**config.mk**
```make
export PLATFORM = ihp-sg13g2
export DESIGN_NAME = eth_header_parser
export DESIGN_NICKNAME = d
export VERILOG_FILES = /design/src/rtl/eth_header_parser.sv
export SDC_FILE = /design/constraint.sdc
export NUM_CORES = 2
export LEC_CHECK = 0
export BUFFER_PORTS_ARGS = -buffer_cell sg13g2_buf_2
export CAP_MARGIN = 20
export CORE_UTILIZATION = 25
export DETAILED_ROUTE_END_ITERATION = 7
export RECOVER_POWER = 100
export SETUP_SLACK_MARGIN = 0.4
export SLEW_MARGIN = 20
export SYNTH_ARGS = -nofsm -noshare
export SYNTH_HDL_FRONTEND = slang
export SYNTH_SLANG_ARGS = --single-unit
```
**constraint.sdc**
```tcl
create_clock -name CLK -period 6 [get_ports CLK]
set_input_delay 1.2 -clock CLK [delete_from_list [all_inputs] [get_ports CLK]]
set_output_delay 1.2 -clock CLK [all_outputs]
set_load 0.02 [all_outputs]
```
**src/rtl/eth_header_parser.sv**
```systemverilog
// eth_header_parser: streaming L2 header parser (MACs, VLAN/QinQ, EtherType)
// with frame byte accounting, runt and abort detection.
module eth_header_parser #(
  parameter int DATA_W   = 128,
  parameter int VLAN_EN  = 1,
  parameter int MAX_TAGS = 2,
  localparam int NB  = DATA_W / 8,
  localparam int BCW = $clog2(NB) + 1
) (
  input  logic              CLK,
  input  logic              RST,
  input  logic              i_valid,
  input  logic [DATA_W-1:0] i_data,
  input  logic              i_sop,
  input  logic              i_eop,
  input  logic              i_ebp,
  input  logic [BCW-1:0]    i_byte_cnt,
  output logic              o_hdr_valid,
  output logic [47:0]       o_mac_destination,
  output logic [47:0]       o_mac_source,
  output logic [15:0]       o_ether_type,
  output logic [1:0]        o_vlan_cnt,
  output logic [11:0]       o_vlan_outer_vid,
  output logic [11:0]       o_vlan_inner_vid,
  output logic [4:0]        o_payload_offset,
  output logic              o_len_valid,
  output logic [15:0]       o_frame_len,
  output logic              o_frame_err,
  output logic              o_runt,
  output logic              o_abort
);

  localparam int HB = 22;

  typedef enum logic [1:0] {IDLE, HDR, BODY} state_e;

  state_e              state_q;
  logic [HB-1:0][7:0]  buf_q, buf_d;
  logic [4:0]          cap_q, cap_d;
  logic [15:0]         cnt_q, cnt_d;
  logic [16:0]         sum;
  logic                hproc, abort, complete, runt;
  logic                tag1, tag2;
  logic [1:0]          tags;
  logic [15:0]         et_d;
  logic [11:0]         ov_d, iv_d;

  logic                hdr_valid_q, len_valid_q, runt_q, abort_q;
  logic [47:0]         dst_q, src_q;
  logic [15:0]         et_q, len_q;
  logic [1:0]          vcnt_q;
  logic [11:0]         ov_q, iv_q;
  logic [4:0]          off_q;
  logic                err_q;

  // Beat decode: header byte placement, byte count and tag parse
  always_comb begin
    int base, nb, k, c;
    hproc = i_valid && (i_sop || state_q == HDR);
    abort = i_valid && i_sop && state_q != IDLE;
    base  = i_sop ? 0 : int'(cap_q);
    nb    = i_eop ? int'(i_byte_cnt) : NB;
    buf_d = i_sop ? '0 : buf_q;
    for (int i = 0; i < HB; i++) begin
      k = i - base;
      if (hproc && k >= 0 && k < nb && k < NB)
        buf_d[i] = 8'(i_data >> (DATA_W - 8 * (k + 1)));
    end
    c = base + nb;
    if (c > HB) c = HB;
    cap_d    = hproc ? 5'(c) : cap_q;
    complete = hproc && (c == HB || i_eop);

    sum   = {1'b0, (i_sop ? 16'd0 : cnt_q)} + 17'(nb);
    cnt_d = sum[16] ? 16'hFFFF : sum[15:0];

    tag1 = (VLAN_EN != 0) &&
           ({buf_d[12], buf_d[13]} == 16'h8100 ||
            {buf_d[12], buf_d[13]} == 16'h88A8);
    tag2 = tag1 && (MAX_TAGS == 2) &&
           {buf_d[16], buf_d[17]} == 16'h8100;
    tags = {1'b0, tag1} + {1'b0, tag2};
    runt = c < 14 + 4 * int'(tags);
    et_d = tag2 ? {buf_d[20], buf_d[21]} :
           tag1 ? {buf_d[16], buf_d[17]} :
                  {buf_d[12], buf_d[13]};
    ov_d = tag1 ? {buf_d[14][3:0], buf_d[15]} : 12'h000;
    iv_d = tag2 ? {buf_d[18][3:0], buf_d[19]} : 12'h000;
  end

  // Frame FSM, header capture and registered result strobes
  always_ff @(posedge CLK) begin
    if (RST) begin
      state_q     <= IDLE;
      buf_q       <= '0;
      cap_q       <= '0;
      cnt_q       <= '0;
      hdr_valid_q <= 1'b0;
      len_valid_q <= 1'b0;
      runt_q      <= 1'b0;
      abort_q     <= 1'b0;
      dst_q       <= '0;
      src_q       <= '0;
      et_q        <= '0;
      vcnt_q      <= '0;
      ov_q        <= '0;
      iv_q        <= '0;
      off_q       <= '0;
      len_q       <= '0;
      err_q       <= 1'b0;
    end else begin
      hdr_valid_q <= 1'b0;
      len_valid_q <= 1'b0;
      runt_q      <= 1'b0;
      abort_q     <= 1'b0;
      if (i_valid && (i_sop || state_q != IDLE)) begin
        buf_q <= buf_d;
        cap_q <= cap_d;
        cnt_q <= cnt_d;
        if (complete && runt)
          runt_q <= 1'b1;
        if (complete && !runt) begin
          hdr_valid_q <= 1'b1;
          dst_q  <= {buf_d[0], buf_d[1], buf_d[2],
                     buf_d[3], buf_d[4], buf_d[5]};
          src_q  <= {buf_d[6], buf_d[7], buf_d[8],
                     buf_d[9], buf_d[10], buf_d[11]};
          et_q   <= et_d;
          vcnt_q <= tags;
          ov_q   <= ov_d;
          iv_q   <= iv_d;
          off_q  <= 5'd14 + {1'b0, tags, 2'b00};
        end
        // A sop inside a frame closes the old one with its
        // truncated length; the new frame carries on this beat.
        if (abort) begin
          abort_q     <= 1'b1;
          len_valid_q <= 1'b1;
          len_q       <= cnt_q;
          err_q       <= 1'b1;
        end else if (i_eop) begin
          len_valid_q <= 1'b1;
          len_q       <= cnt_d;
          err_q       <= i_ebp | (complete & runt);
        end
        if (i_eop)
          state_q <= IDLE;
        else if (hproc && !complete)
          state_q <= HDR;
        else
          state_q <= BODY;
      end
    end
  end

  assign o_hdr_valid       = hdr_valid_q;
  assign o_mac_destination = dst_q;
  assign o_mac_source      = src_q;
  assign o_ether_type      = et_q;
  assign o_vlan_cnt        = vcnt_q;
  assign o_vlan_outer_vid  = ov_q;
  assign o_vlan_inner_vid  = iv_q;
  assign o_payload_offset  = off_q;
  assign o_len_valid       = len_valid_q;
  assign o_frame_len       = len_q;
  assign o_frame_err       = err_q;
  assign o_runt            = runt_q;
  assign o_abort           = abort_q;

endmodule

```
# Word-level counts from Yosys, hierarchy flattened
# Index checks and enable logic that the tools add are counted.
# classes
add_sub_neg,71
multipliers,0
div_mod_pow,0
order_cmp,68
n_eq_ne,5
n_shift,22
muxes,43
bitwise,3
reduce_logical,87
# ops
cell,n
$shr 128x32->8,20
$shr 128x32->4,2
$sub 9x10->11 const A,22
$mux 176,1
$mux 8,20
$add 6x2->7 const B,22
$ge 6x1->1 const B,22
$lt 6x6->1,22
$lt 6x6->1 const B,22
$mux 16,6
$logic_and 1x1->1,75
$eq 16x16->1 const B,3
$sub 4x5->6 const A,8
$sub 5x5->6 const A,6
$eq 32x6->1 const B,1
$lt 32x6->1,1
$mux 12,2
$sub 3x5->6 const A,4
$add 16x5->17,1
$sub 1x5->6 const A,2
$sub 2x5->6 const A,2
$add 4x4->5 const A,2
$mux 5,2
$mux 4,2
other kinds (15),29
# word_totals
ff_bits,355
latch_bits,0
mem_bits_rw,0
rom_bits,0
input_bits,139
elab_cells,337
n_memories,0

# Longest topological paths before layout
# logic_depth
ltp_word,17
mapped_depth,23
mapped_depth_nobuf,11

# Worst setup path before layout
# OpenSTA, ideal clock, no wires.
# synth_timing
path_type,in2reg
startpoint,in i_sop
endpoint,"reg et_q[13], in the netlist o_ether_type[13]"
setup_time_ps,122
arrival_time_ps,3250
required_time_ps,5878
path_slack_ps,2628
stages,21
path_buffers,10
path_cell_list,buf_8 -> nor2b_1 -> buf_2 -> xnor2_1 -> nor3_1 -> a21o_1 -> buf_2 -> or2_1 -> buf_8 -> mux2_1 -> buf_2 -> or4_1 -> buf_4 -> a221oi_1 -> buf_2 -> nor2b_1 -> buf_2 -> nor2_2 -> buf_8 -> buf_8 -> mux2_1
# synth_via
elab_chain_cells,16
# synth_rtl
element,line_no,rtl
start: declaration,14,"input logic i_sop,"
branches (longest 16 deep; another with $lt 32x6->1),-,
end signal: assignment,128,et_q <= et_d;
end: declaration,50,"logic [15:0] et_q, len_q;"
# Several ways; the timed one is not identified. The select of a mux whose other input is x is not followed.
# A chain may end at the register's enable or synchronous reset.

# Final worst setup path
# layout_timing
startpoint,in i_sop
endpoint,"reg et_q[9], in the netlist o_ether_type[9]"
# Same word-level chain as after synthesis.

==> run_results.csv <==
group,metric,value,unit
status,run_status,"complete, no violations",
finish,fin_cells,4609,
worst_setup_path,r2r_end,"o_ether_type[9]",
die,well_tap_count,0,
die,die_w,508.7,µm
worst_setup_path,cp.required,6.16,ns
global_routing,antenna_found_initial,1,
placement,gp_congestion,0.6231,
sta,setup_tns,0,ns
clocking,cts_resized,0,
drt,wl,188600,µm
sta,fmax,0.1944,GHz
worst_hold_path,min-delay-start,"o_payload_offset[1]",
sta,rsz0062_at_grt,"false",
finish,final_cell_area,0.06108,mm²
sta,worst_pin_slew,1.021,ns
clocking,postCtsHoldBufs,0,
sta,finalSetupViolations,0,
synth,netlist.top_cell.by_area,"dfrbpq_1",
die,coreArea,0.2218,mm²
placement,dp.cells,4551,
clocking,clkTransAtPathRegs,0.03,ns
die,fp.dieH,508.7,µm
synth,synthCells,3997,
die,core.rowCount,124,
global_routing,grt_pass1_wl,261700,µm
placement,dp.final_hpwl,159000,µm
clocking,cts_setup_buffers,0,
drt,antenna_left,0,
sta,period_share,85.73,%
drt,wl_per_cell,40.91,µm
sta,fin_crit,5.144,ns
clocking,cts.sinks,354,
finish,layout.nets,4746,
synth,synth-seq-area-share,30.91,%
clocking,clock_path_buffers,3,
drt,vias,31919,
worst_setup_path,setup.worst_path.end,"o_ether_type[9]",
finish,drive_gt1_share,4.643,%
worst_setup_path,crit_path_start,"i_sop",
drt,drc_errors,0,
synth,synth_cell_types,41,
clocking,cts_tree,"done",
finish,syn_to_final_growth,8.871,%
power_and_ir_drop,p_leak,10260,nW
synth,ys_warn_count,1,
worst_setup_path,r2r_cells,16,
die,start_util,25.29,%
clocking,clkLatencyLatePin,0.30,ns
sta,setup_ws,0.8560,ns
finish,antenna_cells,0,
drt,drt-initial-drc-count,2930,
worst_setup_path,end_kind,"flip-flop",
sta,hold_viol_final,0,
synth,synth_top_area_share,30.91,%
clocking,cts_buffers,54,
worst_hold_path,worstHoldPathType,"flip-flop to flip-flop",
worst_setup_path,reg2reg_from,"cap_q[2]",
synth,yosys_register_bits,354,
synth,synth_area_leaders,"dfrbpq_1, mux2_1, nor2_1, nor3_1, mux4_1",
sta,slew_violations,0,
drt,firstDrtPassIters,5,
clocking,htreeDepth,3,
die,pin_count,303,
power_and_ir_drop,ir_drop,4.200,mV
job,drv_cap,0,
die,dieArea,0.2588,mm²
synth,avgSynthCellArea,14.04,µm²
synth,synth_ff_type,"dfrbpq_1",
placement,port-buffer-count,301,
global_routing,grt_pass1_vias,30486,
power_and_ir_drop,p_per_area,115.1,mW/mm²
finish,final_cell_mix,"buf_1, nor2_1, nor3_1, dfrbpq_1, tiehi",
sta,finalClockSkew,0.01502,ns
clocking,root_buffer,"buf_16",
placement,place_ws,0.8616,ns
worst_setup_path,start_kind,"input pin",
global_routing,overflow,0,
global_routing,grt_max_degree,9,
synth,synthesis.area,0.05610,mm²
placement,placed_area,0.05880,mm²
sta,relSlewSlack,59.30,%
global_routing,grt_use_total,9.096,%
sta,drv_fanout,0,
drt,avgViaCountPerCell,6.925,
worst_setup_path,r2r_slack,1.28,ns
worst_setup_path,crit_type,"input pin to flip-flop",
worst_setup_path,critical_path_arrival,5.31,ns
finish,layout_commonest_cell,"buf_1",
worst_setup_path,path_max_fanout,8,
finish,postLayoutCoreUtil,27.53,%
layer usage:
metal | vias up | wire length [µm] | global-route usage [%]
Metal5 | - | 1518 | 0.1901
Metal4 | 96 | 15110 | 0.7053
Metal3 | 1868 | 91130 | 15.84
Metal2 | 14902 | 80790 | 19.97
Metal1 | 15053 | - | -
synthesized netlist by cell type, types with 52 or more instances:
master,instances
a21oi_1,293
a221oi_1,92
a22oi_1,56
and2_1,52
buf_1,344
buf_2,96
buf_4,82
dfrbpq_1,354
inv_1,89
mux2_1,301
mux4_1,82
nand2_1,240
nand2b_1,80
nand3_1,122
nor2_1,542
nor2b_1,148
nor3_1,371
o21ai_1,314
report_power, final:
part	internal [W]	switching (W)	total [W]
Clock	0.00141	0.000767	0.00218
Sequential	0.00335	0.0000455	0.00340
Combinational	0.000502	0.000949	0.00145
state kept, by name, summed over array words and instances, names as in the netlist:
register           count
o_ether_type          16
state_q                2
o_frame_len           16
o_vlan_outer_vid      12
o_len_valid            1
o_runt                 1
o_mac_source          48
o_abort                1
o_mac_destination     48
o_vlan_inner_vid      12
o_frame_err            1
cnt_q                 16
o_hdr_valid            1
buf_q                168
o_payload_offset       4
o_vlan_cnt             2
cap_q                  5
critical path: stages:
cell      delay (ns)
buf_1           0.17
buf_1           0.22
buf_1           0.17
buf_1           0.19
or2_1           0.15
a21oi_1         0.17
o21ai_1         0.18
a221oi_1        0.45
nand2_1         0.37
or4_1           0.29
a22oi_1         0.21
and2_1          0.20
a21oi_1         0.11
nor2_1          0.55
buf_1           0.27
buf_1           0.20
mux2_1          0.20
layout make-up:
type / instances / area [µm²]
clock buffers: 58 / 2631
fillers: 15302 / 160800
inverters: 91 / 499.0
multi-input cells: 2972 / 32130
flip-flops and latches: 354 / 17340
tie cells: 355 / 2576
repair buffers: 779 / 5906
kinds of logic after synthesis:
kind of cell              share of synthesized area, %
and+or+nand+nor                                  26.52
AOI/OAI and AO/OA                                14.59
buffers and inverters                            11.72
muxes                                            15.30
DFF                                              30.91
xor gates and xnor gates                        0.9314
other                                          0.02587
per-stage QoR:
step           total power (W)  hold WS, ns
6_report              0.007032       0.2937
5_1_grt               0.007222       0.3126
4_1_cts               0.007006       0.2977
3_5_place_dp          0.004847       0.2884
3_3_place_gp          0.004834       0.2831
2_1_floorplan         0.004392       0.2778
how the worst min path moves through the flow:
stage,to,slack [ns],cells after the start
floorplan,buf_q[59],0.28,2
global placement,o_vlan_inner_vid[8],0.28,2
detailed placement,o_vlan_outer_vid[2],0.29,2
CTS,o_vlan_outer_vid[2],0.30,2
global route,o_vlan_inner_vid[10],0.31,2
finish,o_payload_offset[1],0.29,2
(Power assumes the default switching activity.)
